<file path="src/rtl/store_pkg.sv">
// Shared encodings and lane-merge helper for the store read-modify-write sequencer.
package store_pkg;

  localparam logic [1:0] SZ_ILL  = 2'd0;
  localparam logic [1:0] SZ_BYTE = 2'd1;
  localparam logic [1:0] SZ_HALF = 2'd2;
  localparam logic [1:0] SZ_WORD = 2'd3;

  typedef enum logic [2:0] {
    IDLE  = 3'd0,
    READ  = 3'd1,
    WRITE = 3'd2,
    DONE  = 3'd3,
    ERR   = 3'd4
  } state_e;

  // Register low lane(s) replace the low lane(s) of the fetched word; no shift on addr[1:0].
  function automatic logic [31:0] merge_word(input logic [31:0] memo,
                                             input logic [31:0] data,
                                             input logic [1:0]  size);
    logic [31:0] w_word;
    case (size)
      SZ_BYTE: w_word = {memo[31:8], data[7:0]};
      SZ_HALF: w_word = {memo[31:16], data[15:0]};
      default: w_word = data;
    endcase
    return w_word;
  endfunction

endpackage

</file>
<file path="src/rtl/store_merge.sv">
// Combinational lane merge of the fetched memory word with the store operand.
module store_merge
  import store_pkg::*;
(
  input  logic [31:0] i_memo,
  input  logic [31:0] i_data,
  input  logic [1:0]  i_size,
  output logic [31:0] o_wdata
);

  assign o_wdata = merge_word(i_memo, i_data, i_size);

endmodule

</file>
<file path="src/rtl/store_rmw_ctrl.sv">
// Multicycle store sequencer: partial stores run read-modify-write, word stores write directly.
module store_rmw_ctrl
  import store_pkg::*;
#(
  parameter int unsigned MEM_LAT = 1,
  parameter int unsigned ADDR_W  = 32
) (
  input  logic              i_clk,
  input  logic              i_reset,
  input  logic              i_req,
  input  logic [ADDR_W-1:0] i_req_addr,
  input  logic [31:0]       i_req_data,
  input  logic [1:0]        i_req_size,
  output logic              o_busy,
  output logic              o_done,
  output logic              o_err,
  output logic [ADDR_W-1:0] o_mem_addr,
  output logic              o_mem_wr,
  output logic [31:0]       o_mem_wdata,
  input  logic [31:0]       i_mem_rdata
);

  localparam int unsigned CNT_W = 3;

  state_e            r_state;
  state_e            w_state_nxt;
  logic [ADDR_W-1:0] r_addr;
  logic [31:0]       r_data;
  logic [1:0]        r_size;
  logic [31:0]       r_memo;
  logic [CNT_W-1:0]  r_cnt;
  logic [31:0]       r_wdata;
  logic [31:0]       w_merged;
  logic              w_accept;

  store_merge u_merge (
    .i_memo  (r_memo),
    .i_data  (r_data),
    .i_size  (r_size),
    .o_wdata (w_merged)
  );

  assign w_accept   = (r_state == IDLE) && i_req && (i_req_size != SZ_ILL);
  assign o_busy     = (r_state != IDLE);
  assign o_mem_addr = r_addr;

  always_comb begin
    w_state_nxt = r_state;
    o_mem_wr    = 1'b0;
    o_done      = 1'b0;
    o_err       = 1'b0;
    o_mem_wdata = r_wdata;
    unique case (r_state)
      IDLE: begin
        if (i_req) begin
          if (i_req_size == SZ_ILL) begin
            w_state_nxt = ERR;
          end else if (i_req_size == SZ_WORD) begin
            w_state_nxt = WRITE;
          end else begin
            w_state_nxt = READ;
          end
        end
      end
      READ: begin
        if (r_cnt == '0) begin
          w_state_nxt = WRITE;
        end
      end
      WRITE: begin
        o_mem_wr    = 1'b1;
        o_mem_wdata = w_merged;
        w_state_nxt = DONE;
      end
      DONE: begin
        o_done      = 1'b1;
        w_state_nxt = IDLE;
      end
      ERR: begin
        o_err       = 1'b1;
        w_state_nxt = IDLE;
      end
      default: w_state_nxt = IDLE;
    endcase
  end

  always_ff @(posedge i_clk) begin
    if (!i_reset) begin
      r_state <= IDLE;
      r_addr  <= '0;
      r_data  <= '0;
      r_size  <= '0;
      r_memo  <= '0;
      r_cnt   <= '0;
      r_wdata <= '0;
    end else begin
      r_state <= w_state_nxt;
      if (w_accept) begin
        r_addr <= i_req_addr;
        r_data <= i_req_data;
        r_size <= i_req_size;
        r_cnt  <= CNT_W'(MEM_LAT - 1);
      end
      if (r_state == READ) begin
        if (r_cnt == '0) begin
          r_memo <= i_mem_rdata;
        end else begin
          r_cnt <= r_cnt - 1'b1;
        end
      end
      // mem_wdata keeps showing the last written word once WRITE is left.
      if (r_state == WRITE) begin
        r_wdata <= w_merged;
      end
    end
  end

endmodule
</file>
<file path="config.mk">
export PLATFORM = ihp-sg13g2
export DESIGN_NAME = store_rmw_ctrl
export DESIGN_NICKNAME = d
export VERILOG_FILES = /design/src/rtl/store_pkg.sv /design/src/rtl/store_merge.sv /design/src/rtl/store_rmw_ctrl.sv
export SDC_FILE = /design/constraint.sdc
export NUM_CORES = 1
export LEC_CHECK = 0
export BUFFER_PORTS_ARGS = -buffer_cell sg13g2_buf_4
export CAP_MARGIN = 10
export CORE_ASPECT_RATIO = 1.4
export CORE_MARGIN = 18
export CORE_UTILIZATION = 59
export CTS_CLUSTER_DIAMETER = 40
export CTS_CLUSTER_SIZE = 6
export DETAILED_ROUTE_END_ITERATION = 16
export PLACE_DENSITY = 0.95
export SYNTH_ARGS = -nofsm -noshare
export SYNTH_HDL_FRONTEND = slang
export SYNTH_SLANG_ARGS = --single-unit
</file>
<file path="constraint.sdc">
create_clock -name i_clk -period 2.67 [get_ports i_clk]
set_clock_uncertainty 0.15 [all_clocks]
set_input_delay 0.534 -clock i_clk [delete_from_list [all_inputs] [get_ports i_clk]]
set_output_delay 0.534 -clock i_clk [all_outputs]
set_load 0.05 [all_outputs]
</file>
==> summary.md, run 1 <==
| Metric | Value |
|---|---|
| Worst EP required | `1.99 ns` |
| Starting Density | `59.6%` |
| Peak VDD IR | `4.74 mV` |
| Post-DP HPWL | `18100 um` |
| Minimum clock period | `2.35 ns` |
| Status | `finished with violations` |
| Worst slew margin relative to its limit | `77.3%` |
| CTS tree | `done` |
| Slowest library cell on the worst path | `dfrbpq_1` |
| Max cap viols | `0` |
| Clock transition at path regs | `0.02 ns` |
| Crit-path cells | `nor2_2 > and2_2 > buf_1 > buf_2 > mux2_2 > buf_4` |
| Well tap count | `0` |
| Via density | `5.39` |
| GRT Total Usage | `10.5%` |
| Critical Path Fanout Max | `8` |
| Vias in the first global route | `5333` |
| Sequential area share after synthesis | `53.1%` |
| Antenna Cells | `0` |
| Fill count | `664` |
| 1st-iter DRT viols | `214` |
| Footprint of the multi-input gates | `0.00452 mm2` |
| Ports | `169` |
| Failing checks | `max-fanout violations` |
| First-pass DRT Iterations | `4` |
| Final instance area | `0.0160 mm2` |
| Crit path max-delay family | `buffers and inverters` |
| Vias | `4949` |
| Clock Latency Late Sink | `0.36 ns` |
| Fin crit share | `87.9%` |
| Type of destination of the critical path | `output pin` |
| Post-Syn Instances | `575` |
| Register bit total from synthesis | `128` |
| H-tree depth | `5` |
| Yosys warning count | `1` |
| Post-CTS sizing | `0` |
| Port Buffers | `160` |
| Final net count | `1022` |
| Max frequency | `426 MHz` |
| Setup crit start kind | `flop` |
| Die Wd | `156 um` |
| Core Region | `0.0198 mm2` |
| Share of post-route cells with drive strength above 1 | `39.5%` |
| Total Wirelength | `23500 um` |
| Placed cell area | `0.0145 mm2` |
| RSZ-0062 raised after global routing | `false` |
| # rows | `44` |
| Cts bufs inserted | `49` |
| Buffers & Inverters on Critical Path | `3` |
| Sequential cell area | `0.00627 mm2` |
| Die ar. | `0.0316 mm2` |
| Lkg Pwr | `0.401 uW` |
| Total congestion overflow | `0` |
| Setup violations, final | `0` |
| Final hold vios | `0` |
| Data arrival time of the worst path | `1.66 ns` |
| Vert. Die Dim | `203 um` |
| Power per cell area | `371 mW/mm2` |
| Pin count of the biggest net entering global routing | `17` |
| Hold buffer count at cts | `0` |
| Worst slew pin tran | `0.570 ns` |
| Avg Inst Size Synth | `20.5 um2` |
| Wire per inst | `25.6 um` |
| Final TNS setup | `0 ns` |
| Initial antenna violation count | `0` |
| Synth Cell Area | `0.0118 mm2` |
| Synth cell types | `34` |
| Number of remaining DRC errors | `0` |
| Setup CP Type | `flop to output pin` |
| Root Buffer | `buf_8` |
| Slew Limit Fails | `0` |
| Global-route wire length before repair | `37400 um` |
| Global placer's final weighted congestion | `0.551` |
| Setup bufs post-CTS | `0` |
| Hold/Removal Path Class | `flop to flop` |
| Max-fanout violation count | `1` |
| Routed Antenna Nets | `0` |
| # clock sinks | `128` |
| Slowest cell delay on critical path | `0.24 ns` |
| Clock Tree Buf Depth | `3` |
| Syn-to-layout area delta | `35.5%` |
## through the flow
| step | hold slack, ns | worst slack (ns) | std cells | utilization [%] | total power [uW] |
|---|---|---|---|---|---|
| finish | 0.139 | 0.324 | 919 | 80.8 | 5940 |
| global route | 0.158 | 0.211 | 919 | 80.8 | 6120 |
| CTS | 0.138 | 0.307 | 919 | 80.8 | 5960 |
| detailed placement | 0.130 | 0.642 | 870 | 73.2 | 3480 |
| global placement | 0.126 | 0.678 | 870 | 73.2 | 3450 |
| floorplan | 0.112 | 1.10 | 702 | - | 3350 |
## per-layer routing
metal   vias up  routed length (um)  track usage, %
Metal3      131                8640            13.8
Metal4        5                 883           0.582
Metal1     2579                   -               -
Metal2     2234               14000            29.2
Metal5        -                  16               0
## where the power goes
part | internal, uW | total, uW | switching, uW
clock network | 1770 | 2470 | 701
registers | 2750 | 2790 | 41.5
logic | 319 | 679 | 360
## cell usage in the layout (no fill, tap or decap)
cell / Yosys / routed
buf_2: 6 / 3
o21ai_1: 28 / 28
a221oi_1: 1 / 1
nand2b_2: 1 / 1
nor3_1: 4 / 4
nand3b_1: 1 / 1
mux2_1: 15 / 15
buf_4: 4 / 163
nand2b_1: 69 / 69
nor4_1: 2 / 2
dfrbpq_1: 128 / 128
nand3_1: 25 / 25
nand2_1: 43 / 43
nand2_2: 50 / 50
nor4_2: 1 / 1
a22oi_1: 1 / 1
inv_2: 1 / 1
a21oi_2: 50 / 50
buf_8: 12 / 34
mux2_2: 41 / 41
or2_1: 1 / 1
xnor2_1: 1 / 1
and2_1: 36 / 36
and2_2: 1 / 1
buf_1: 14 / 48
nor2_2: 1 / 1
inv_1: 1 / 1
buf_16: 11 / 16
tiehi: 1 / 128
nor2_1: 3 / 3
a21oi_1: 18 / 18
or3_1: 1 / 1
xor2_1: 2 / 2
nor2b_2: 1 / 1
## area by class of cell
class / instances / share of cell area, %
sequential: 128 / 39.2
multi-input combinational: 397 / 28.3
timing repair buffer: 215 / 17.3
clock buffer: 49 / 9.40
tie: 128 / 5.80
inverter: 2 / 0.0794
## worst reg2reg max path, delay by kind of cell, from the launching register on
family,cells,stage delay [ns]
and+or+nand+nor,3,0.60
buffers and inverters,3,0.53
DFF,1,0.21
AOI/OAI and AO/OA,1,0.08
## sequential cells by signal, indices dropped and copies added, names as in the netlist
register	flops
r_memo	24
r_size	2
o_mem_addr	32
r_data	32
r_wdata	32
r_state	3
r_cnt	3
## cells in the mapped netlist
library cell | instances | share of area, %
nor4_1 | 2 | 0.18
o21ai_1 | 28 | 2.2
nor2b_2 | 1 | 0.11
mux2_2 | 41 | 6.9
xnor2_1 | 1 | 0.12
nor2_2 | 1 | 0.092
a21oi_1 | 18 | 1.4
nand3b_1 | 1 | 0.11
nor2_1 | 3 | 0.18
nand2_1 | 43 | 2.6
or2_1 | 1 | 0.077
mux2_1 | 15 | 2.3
or3_1 | 1 | 0.11
buf_2 | 6 | 0.46
xor2_1 | 2 | 0.25
buf_8 | 12 | 2.4
nand2b_1 | 69 | 5.3
tiehi | 1 | 0.061
nand2b_2 | 1 | 0.12
and2_2 | 1 | 0.092
a21oi_2 | 50 | 6.1
nor3_1 | 4 | 0.31
nand3_1 | 25 | 1.9
and2_1 | 36 | 2.8
a22oi_1 | 1 | 0.092
dfrbpq_1 | 128 | 53
buf_16 | 11 | 4.2
buf_1 | 14 | 0.86
nor4_2 | 1 | 0.18
nand2_2 | 50 | 4.6
buf_4 | 4 | 0.49
inv_2 | 1 | 0.061
a221oi_1 | 1 | 0.12
inv_1 | 1 | 0.046
## cell families after synthesis
family                    count (synthesis)  share of synthesized area (%)
buffers and inverters                    49                           8.54
and+or+nand+nor                         240                           18.8
xor gates and xnor gates                  3                          0.369
DFF                                     128                           53.1
muxes                                    56                           9.23
other                                     1                         0.0615
AOI/OAI and AO/OA                        98                           9.89
## worst paths after layout
path,cells past startpoint,slack [ns],start,to
max,6,0.32,r_state[2]$_SDFFE_PN0P_,o_mem_wdata[15]
min,2,0.14,r_memo[22]$_SDFFE_PN0P_,r_memo[22]$_SDFFE_PN0P_
max reg2reg,7,0.98,r_cnt[0]$_SDFF_PN0_,r_memo[16]$_SDFFE_PN0P_
min reg2reg,2,0.14,r_memo[22]$_SDFFE_PN0P_,r_memo[22]$_SDFFE_PN0P_
No activity file was read; power rests on OpenSTA's default activity.
==> run 2, diff against run 1 <==
--- a/config.mk
+++ b/config.mk
@@ -7,7 +7,6 @@
 export LEC_CHECK = 0
 export BUFFER_PORTS_ARGS = -buffer_cell sg13g2_buf_4
 export CAP_MARGIN = 10
-export CORE_ASPECT_RATIO = 1.4
 export CORE_MARGIN = 18
 export CORE_UTILIZATION = 59
 export CTS_CLUSTER_DIAMETER = 40
==> run 2 against run 1 <==
  * Largest power group unchanged
  * Register-to-register slack better by 0.06 ns
  * Non-clock buffer count up 3
  * Cell area about the same
  * The run still ends with max-fanout violations unresolved
  * Die area down 0.46%
  * Hold slack worse by 0.0048 ns
  * Maximum frequency down 0.63%
  * Sequential cell count unchanged
==> summary.md, run 2 (synthesis gave the netlist of run 1 again) <==
| Metric | Value |
|---|---|
| Grt Metal3 use | `15.0% (was 13.8%)` |
| Critical Path Fanout Max | `8 (unchanged)` |
| Wire per inst | `26.1 um (was 25.6 um)` |
| Global-route wire length before repair | `37200 um (was 37400 um)` |
| Setup bufs post-CTS | `0 (unchanged)` |
| Final hold vios | `0 (unchanged)` |
| Worst flop-to-flop path startpoint | `r_cnt[0]$_SDFF_PN0_ (unchanged)` |
| Most frequent cells in the layout | `161 x buf_4, 128 x dfrbpq_1, 128 x tiehi, 69 x nand2b_1, 56 x buf_1 (was 163 x buf_4, 128 x dfrbpq_1, 128 x tiehi, 69 x nand2b_1)` |
| Switching power share of the total | `18.6% (about the same)` |
| First-pass DRT Iterations | `5 (was 4)` |
| Clock Tree Buf Depth | `3 (unchanged)` |
| Max frequency | `424 MHz (was 426 MHz)` |
| Post-DP HPWL | `18200 um (was 18100 um)` |
| Crit. Startpoint | `r_state[2]$_SDFFE_PN0P_ (unchanged)` |
| Initial antenna violation count | `0 (unchanged)` |
| CTS tree | `done (unchanged)` |
| Lkg Pwr | `0.392 uW (was 0.401 uW)` |
| Setup violations, final | `0 (unchanged)` |
| Share of post-route cells with drive strength above 1 | `38.8% (was 39.5%)` |
| Starting Density | `59.8% (was 59.6%)` |
| Vert. Die Dim | `177 um (was 203 um)` |
| Cts bufs inserted | `49 (unchanged)` |
| Worst slew pin tran | `0.549 ns (was 0.570 ns)` |
| Data arrival time of the worst path | `1.68 ns (was 1.66 ns)` |
| Port Buffers | `160 (unchanged)` |
| # rows | `37 (was 44)` |
| Die Wd | `177 um (was 156 um)` |
| Hold Startpoint | `r_memo[20]$_SDFFE_PN0P_ (was r_memo[22]$_SDFFE_PN0P_)` |
| Antenna Cells | `0 (unchanged)` |
| Clock Latency Late Sink | `0.36 ns (about the same)` |
| Core Region | `0.0197 mm2 (was 0.0198 mm2)` |
| Peak VDD IR | `5.45 mV (was 4.74 mV)` |
| Total congestion overflow | `0 (unchanged)` |
| Metal4 usage | `0.374% (was 0.582%)` |
| Syn-to-layout area delta | `35.4% (was 35.5%)` |
| Total Wirelength | `24100 um (was 23500 um)` |
| Setup CP Type | `flop to output pin (unchanged)` |
| Well tap count | `0 (unchanged)` |
| Failing checks | `max-fanout violations (unchanged)` |
| Vias | `4890 (was 4949)` |
| Max-fanout violation count | `1 (unchanged)` |
| 1st-iter DRT viols | `257 (was 214)` |
| Power per cell area | `371 mW/mm2 (about the same)` |
| Routed Antenna Nets | `0 (unchanged)` |
| Root Buffer | `buf_8 (unchanged)` |
| Ports | `169 (unchanged)` |
| Setup crit start kind | `flop (unchanged)` |
| Hold/Removal Path Class | `flop to flop (unchanged)` |
| Worst EP required | `1.99 ns (about the same)` |
| Busiest grt layer | `Metal2 (unchanged)` |
| Fin crit share | `88.4% (was 87.9%)` |
| GRT Total Usage | `10.4% (was 10.5%)` |
| Fill count | `678 (was 664)` |
| Final net count | `1025 (was 1022)` |
| Psw | `1100 uW (about the same)` |
| Number of remaining DRC errors | `0 (unchanged)` |
| Seq pwr share | `47.0% (was 46.9%)` |
| Die ar. | `0.0315 mm2 (was 0.0316 mm2)` |
| Max cap viols | `0 (unchanged)` |
| # clock sinks | `128 (unchanged)` |
| Placed cell area | `0.0145 mm2 (about the same)` |
| Minimum clock period | `2.36 ns (was 2.35 ns)` |
| RSZ-0062 raised after global routing | `false (unchanged)` |
| Post-layout util | `81.0% (was 80.8%)` |
| Reg2Reg Depth | `6 (was 7)` |
| Final instance area | `0.0160 mm2 (about the same)` |
| Final TNS setup | `0 ns (unchanged)` |
| Via density | `5.30 (was 5.39)` |
| Pin count of the biggest net entering global routing | `17 (unchanged)` |
| Clock power frac | `41.7% (was 41.6%)` |
| Global placer's final weighted congestion | `0.566 (was 0.551)` |
| Internal power | `4830 uW (was 4840 uW)` |
| Type of destination of the critical path | `output pin (unchanged)` |
| Status | `finished with violations (unchanged)` |
| H-tree depth | `5 (unchanged)` |
| Hold buffer count at cts | `0 (unchanged)` |
| Logic pwr share | `11.4% (about the same)` |
| Metal4 wire len | `998 um (was 883 um)` |
| Wire length on Metal3 | `9600 um (was 8640 um)` |
| Commonest non-fill, non-tap cell in the layout | `buf_4 (unchanged)` |
| Worst slew margin relative to its limit | `78.1% (was 77.3%)` |
| Post-CTS sizing | `0 (unchanged)` |
| Metal2 WL | `13500 um (was 14000 um)` |
| Metal2 usage | `27.7% (was 29.2%)` |
| Hold path cells | `2 (unchanged)` |
| Clock transition at path regs | `0.02 ns (about the same)` |
| Vias in the first global route | `5329 (was 5333)` |
| Slew Limit Fails | `0 (unchanged)` |
run 2: final timing paths:
path	end	slack, ns
hold / removal	r_memo[20]$_SDFFE_PN0P_	0.13
hold reg to reg	r_memo[20]$_SDFFE_PN0P_	0.13
setup reg to reg	r_memo[15]$_SDFFE_PN0P_	1.04
setup / recovery	o_mem_wdata[18]	0.31
run 2: final cells by class:
cell class | count | area, um2 | share of cell area, %
clock buffer | 49 | 1500 | 9.41
inverter | 2 | 12.7 | 0.0794
multi-input combinational | 397 | 4520 | 28.3
sequential | 128 | 6270 | 39.2
tie | 128 | 929 | 5.81
timing repair buffer | 218 | 2750 | 17.2
run 2: power groups by stage:
| stage | combinational (uW) | clock, uW | sequential [uW] |
|---|---|---|---|
| after detailed placement | 664 | 0 | 2810 |
| after global placement | 645 | 0 | 2800 |
| final | 675 | 2470 | 2790 |
| after global routing | 721 | 2600 | 2790 |
| after floorplan | 506 | 0 | 2850 |
| after CTS | 673 | 2500 | 2790 |
run 2: through the flow:
| step | setup WS [ns] | total power (uW) | instances | hold WS (ns) |
|---|---|---|---|---|
| after global placement | 0.735 | 3450 | 873 | 0.121 |
| after detailed placement | 0.654 | 3470 | 873 | 0.129 |
| after global routing | 0.181 | 6110 | 922 | 0.145 |
| after floorplan | 1.10 | 3350 | 702 | 0.112 |
| after CTS | 0.289 | 5960 | 922 | 0.139 |
| final | 0.309 | 5940 | 922 | 0.134 |
run 2: critical path, stage by stage (launching register included):
cell and delay [ns]:
dfrbpq_1 0.24, nor2_2 0.10, and2_2 0.21, buf_4 0.16
buf_1 0.23, mux2_2 0.25, buf_4 0.11
run 2: layer usage:
| layer | part of all wire, % | vias to the layer above |
|---|---|---|
| Metal2 | 56 | 2171 |
| Metal3 | 40 | 132 |
| Metal1 | - | 2587 |
| Metal5 | 0 | - |
| Metal4 | 4.1 | 0 |
==> run 3, diff against run 2 <==
--- a/config.mk
+++ b/config.mk
@@ -8,11 +8,12 @@
 export BUFFER_PORTS_ARGS = -buffer_cell sg13g2_buf_4
 export CAP_MARGIN = 10
 export CORE_MARGIN = 18
-export CORE_UTILIZATION = 59
+export CORE_UTILIZATION = 49
 export CTS_CLUSTER_DIAMETER = 40
 export CTS_CLUSTER_SIZE = 6
 export DETAILED_ROUTE_END_ITERATION = 16
-export PLACE_DENSITY = 0.95
+export PLACE_DENSITY = 0.88
+export RECOVER_POWER = 25
 export SYNTH_ARGS = -nofsm -noshare
 export SYNTH_HDL_FRONTEND = slang
 export SYNTH_SLANG_ARGS = --single-unit
==> constraint.sdc (replaced) <==
create_clock -name i_clk -period 1.9 [get_ports i_clk]
set_clock_uncertainty 0.15 [all_clocks]
set_input_delay 0.38 -clock i_clk [delete_from_list [all_inputs] [get_ports i_clk]]
set_output_delay 0.38 -clock i_clk [all_outputs]
set_load 0.05 [all_outputs]
==> run 3 against run 2 <==
  * The run still ends with max-fanout violations unresolved
  * Total power up 43%
  * First-iteration DRC count down 14%
  * Global-route usage down 1.6 points
  * Critical endpoint is now o_mem_wdata[14]
  * Largest cell class unchanged
==> summary.md, run 3 (synthesis gave the netlist of run 1 again) <==
| Metric | Value |
|---|---|
| Status | `finished with violations (unchanged)` |
| Failing checks | `max-fanout violations (unchanged)` |
| Number of remaining DRC errors | `0 (unchanged)` |
| Total Wirelength | `24500 um (was 24100 um)` |
| Vias | `5022 (was 4890)` |
| Final TNS setup | `0 ns (unchanged)` |
| Commonest non-fill, non-tap cell in the layout | `buf_4 (unchanged)` |
| Metal4 wire len | `381 um (was 998 um)` |
| Fin crit share | `95.9%` |
| Well tap count | `0 (unchanged)` |
| # rows | `40 (was 37)` |
| Slew Limit Fails | `0 (unchanged)` |
| Post-DP HPWL | `17800 um (was 18200 um)` |
| Critical Path Fanout Max | `8 (unchanged)` |
| Setup violations, final | `0 (unchanged)` |
| Max cap viols | `0 (unchanged)` |
| Total Power | `8480 uW (was 5940 uW)` |
| Via density | `5.08 (was 5.30)` |
| Final hold vios | `0 (unchanged)` |
| Root Buffer | `buf_8 (unchanged)` |
| Fill count | `937 (was 678)` |
| Vias in the first global route | `5305 (was 5329)` |
| Cts bufs inserted | `49 (unchanged)` |
| Initial antenna violation count | `0 (unchanged)` |
| Setup CP Type | `flop to output pin (unchanged)` |
| CTS tree | `done (unchanged)` |
| Final net count | `1091 (was 1025)` |
| Die ar. | `0.0366 mm2 (was 0.0315 mm2)` |
| Share of post-route cells with drive strength above 1 | `39.2% (was 38.8%)` |
| Clock Latency Late Sink | `0.37 ns (was 0.36 ns)` |
| Worst EP required | `1.37 ns (was 1.99 ns)` |
| Inst Count DP | `883 (was 873)` |
| Max-fanout violation count | `1 (unchanged)` |
| Wire per inst | `24.8 um (was 26.1 um)` |
| Setup crit start kind | `flop (unchanged)` |
| Starting Density | `50.5% (was 59.8%)` |
| Pin count of the biggest net entering global routing | `17 (unchanged)` |
| Top layer in use | `Metal4 (unchanged)` |
| Routed Antenna Nets | `0 (unchanged)` |
| Vert. Die Dim | `191 um (was 177 um)` |
| Final cell count without fillers | `988 (was 922)` |
| Metal2 WL | `14000 um (was 13500 um)` |
| Lkg Pwr | `0.575 uW (was 0.392 uW)` |
| Minimum clock period | `1.82 ns` |
| Global-route wire length before repair | `36300 um (was 37200 um)` |
| Die Wd | `191 um (was 177 um)` |
| Core Region | `0.0234 mm2 (was 0.0197 mm2)` |
| Port Buffers | `160 (unchanged)` |
| Peak VDD IR | `9.32 mV (was 5.45 mV)` |
| Hold/Removal Path Class | `input port to flop (was flop to flop)` |
| R2r setup slk | `0.43 ns (was 1.04 ns)` |
| Footprint of the multi-input gates | `0.00452 mm2 (unchanged)` |
| GRT Total Usage | `8.84% (was 10.4%)` |
| Power per cell area | `498 mW/mm2 (was 371 mW/mm2)` |
| Worst slew pin tran | `0.363 ns (was 0.549 ns)` |
| 1st-iter DRT viols | `222 (was 257)` |
| Worst slew margin relative to its limit | `85.5% (was 78.1%)` |
| Syn-to-layout area delta | `44.3% (was 35.4%)` |
| Clock Tree Buf Depth | `3 (unchanged)` |
| Ports | `169 (unchanged)` |
| Data arrival time of the worst path | `1.29 ns (was 1.68 ns)` |
| Sequential cell area | `0.00628 mm2 (was 0.00627 mm2)` |
| Max frequency | `549 MHz` |
| Global placer's final weighted congestion | `0.548 (was 0.566)` |
| Wire length on Metal3 | `10100 um (was 9600 um)` |
| Antenna Cells | `0 (unchanged)` |
| H-tree depth | `5 (unchanged)` |
| Type of destination of the critical path | `output pin (unchanged)` |
| # clock sinks | `128 (unchanged)` |
| Clock transition at path regs | `0.02 ns (about the same)` |
| Most frequent cells in the layout | `162 x buf_4, 128 x tiehi, 123 x dfrbpq_1, 69 x nand2b_1, 58 x buf_1 (was 161 x buf_4, 128 x dfrbpq_1, 128 x tiehi, 69 x nand2b_1, 56 x buf_1)` |
| Total congestion overflow | `0 (unchanged)` |
| First-pass DRT Iterations | `4 (was 5)` |
[run 3: final cells by class]
cell class | count | share of cell area (%)
repair buffers | 284 | 22.2
multi-input cells | 397 | 26.5
clock buffers | 49 | 8.83
tie cells | 128 | 5.45
flip-flops and latches | 128 | 36.9
inverters | 2 | 0.0745
[run 3: worst paths after layout]
path	endpoint	startpoint	cells after the start
setup / recovery	o_mem_wdata[14]	r_state[2]$_SDFFE_PN0P_	6
hold / removal	o_mem_addr[2]$_SDFFE_PN0P_	i_req_addr[2]	3
setup reg to reg	r_memo[19]$_SDFFE_PN0P_	r_cnt[0]$_SDFF_PN0_	5
hold reg to reg	r_memo[21]$_SDFFE_PN0P_	r_memo[21]$_SDFFE_PN0P_	2
[run 3: worst max-delay path: stages, from the launching register on]
cell	delay [ns]
dfrbpq_2	0.21
nor2_2	0.07
and2_2	0.14
buf_8	0.10
buf_8	0.09
mux2_2	0.19
buf_4	0.12
[run 3: power breakdown]
part | internal [uW] | total (uW) | switching (uW)
Combinational | 547 | 1070 | 524
Sequential | 3860 | 3920 | 58.3
Clock | 2490 | 3490 | 996
[run 3: timing repair]
action	4_1_cts	5_1_grt
hold buffers	13	27
hold endpoints to repair	13	27
pin swaps	2	2
cloned	0	0
resized for setup	10	8
setup buffers	4	12
setup endpoints to repair	23	25
[run 3: stage by stage]
| step | hold WS (ns) | worst slack [ns] | utilization (%) | area [um2] |
|---|---|---|---|---|
| after CTS | 0.00549 | 0.00534 | 70.4 | 16500 |
| after floorplan | 0.112 | 0.489 | - | 12700 |
| after global routing | -0.000892 | -0.0229 | 72.9 | 17000 |
| after detailed placement | 0.133 | 0.165 | 62.6 | 14600 |
| final | 0.0273 | 0.0784 | 72.9 | 17000 |
| after global placement | 0.125 | 0.169 | 62.6 | 14600 |
[run 3: metal layers]
layer   vias to the layer above  track usage (%)
Metal3                       67             13.2
Metal4                        0           0.0855
Metal2                     2232             23.2
Metal1                     2723                -
Metal5                        -                0
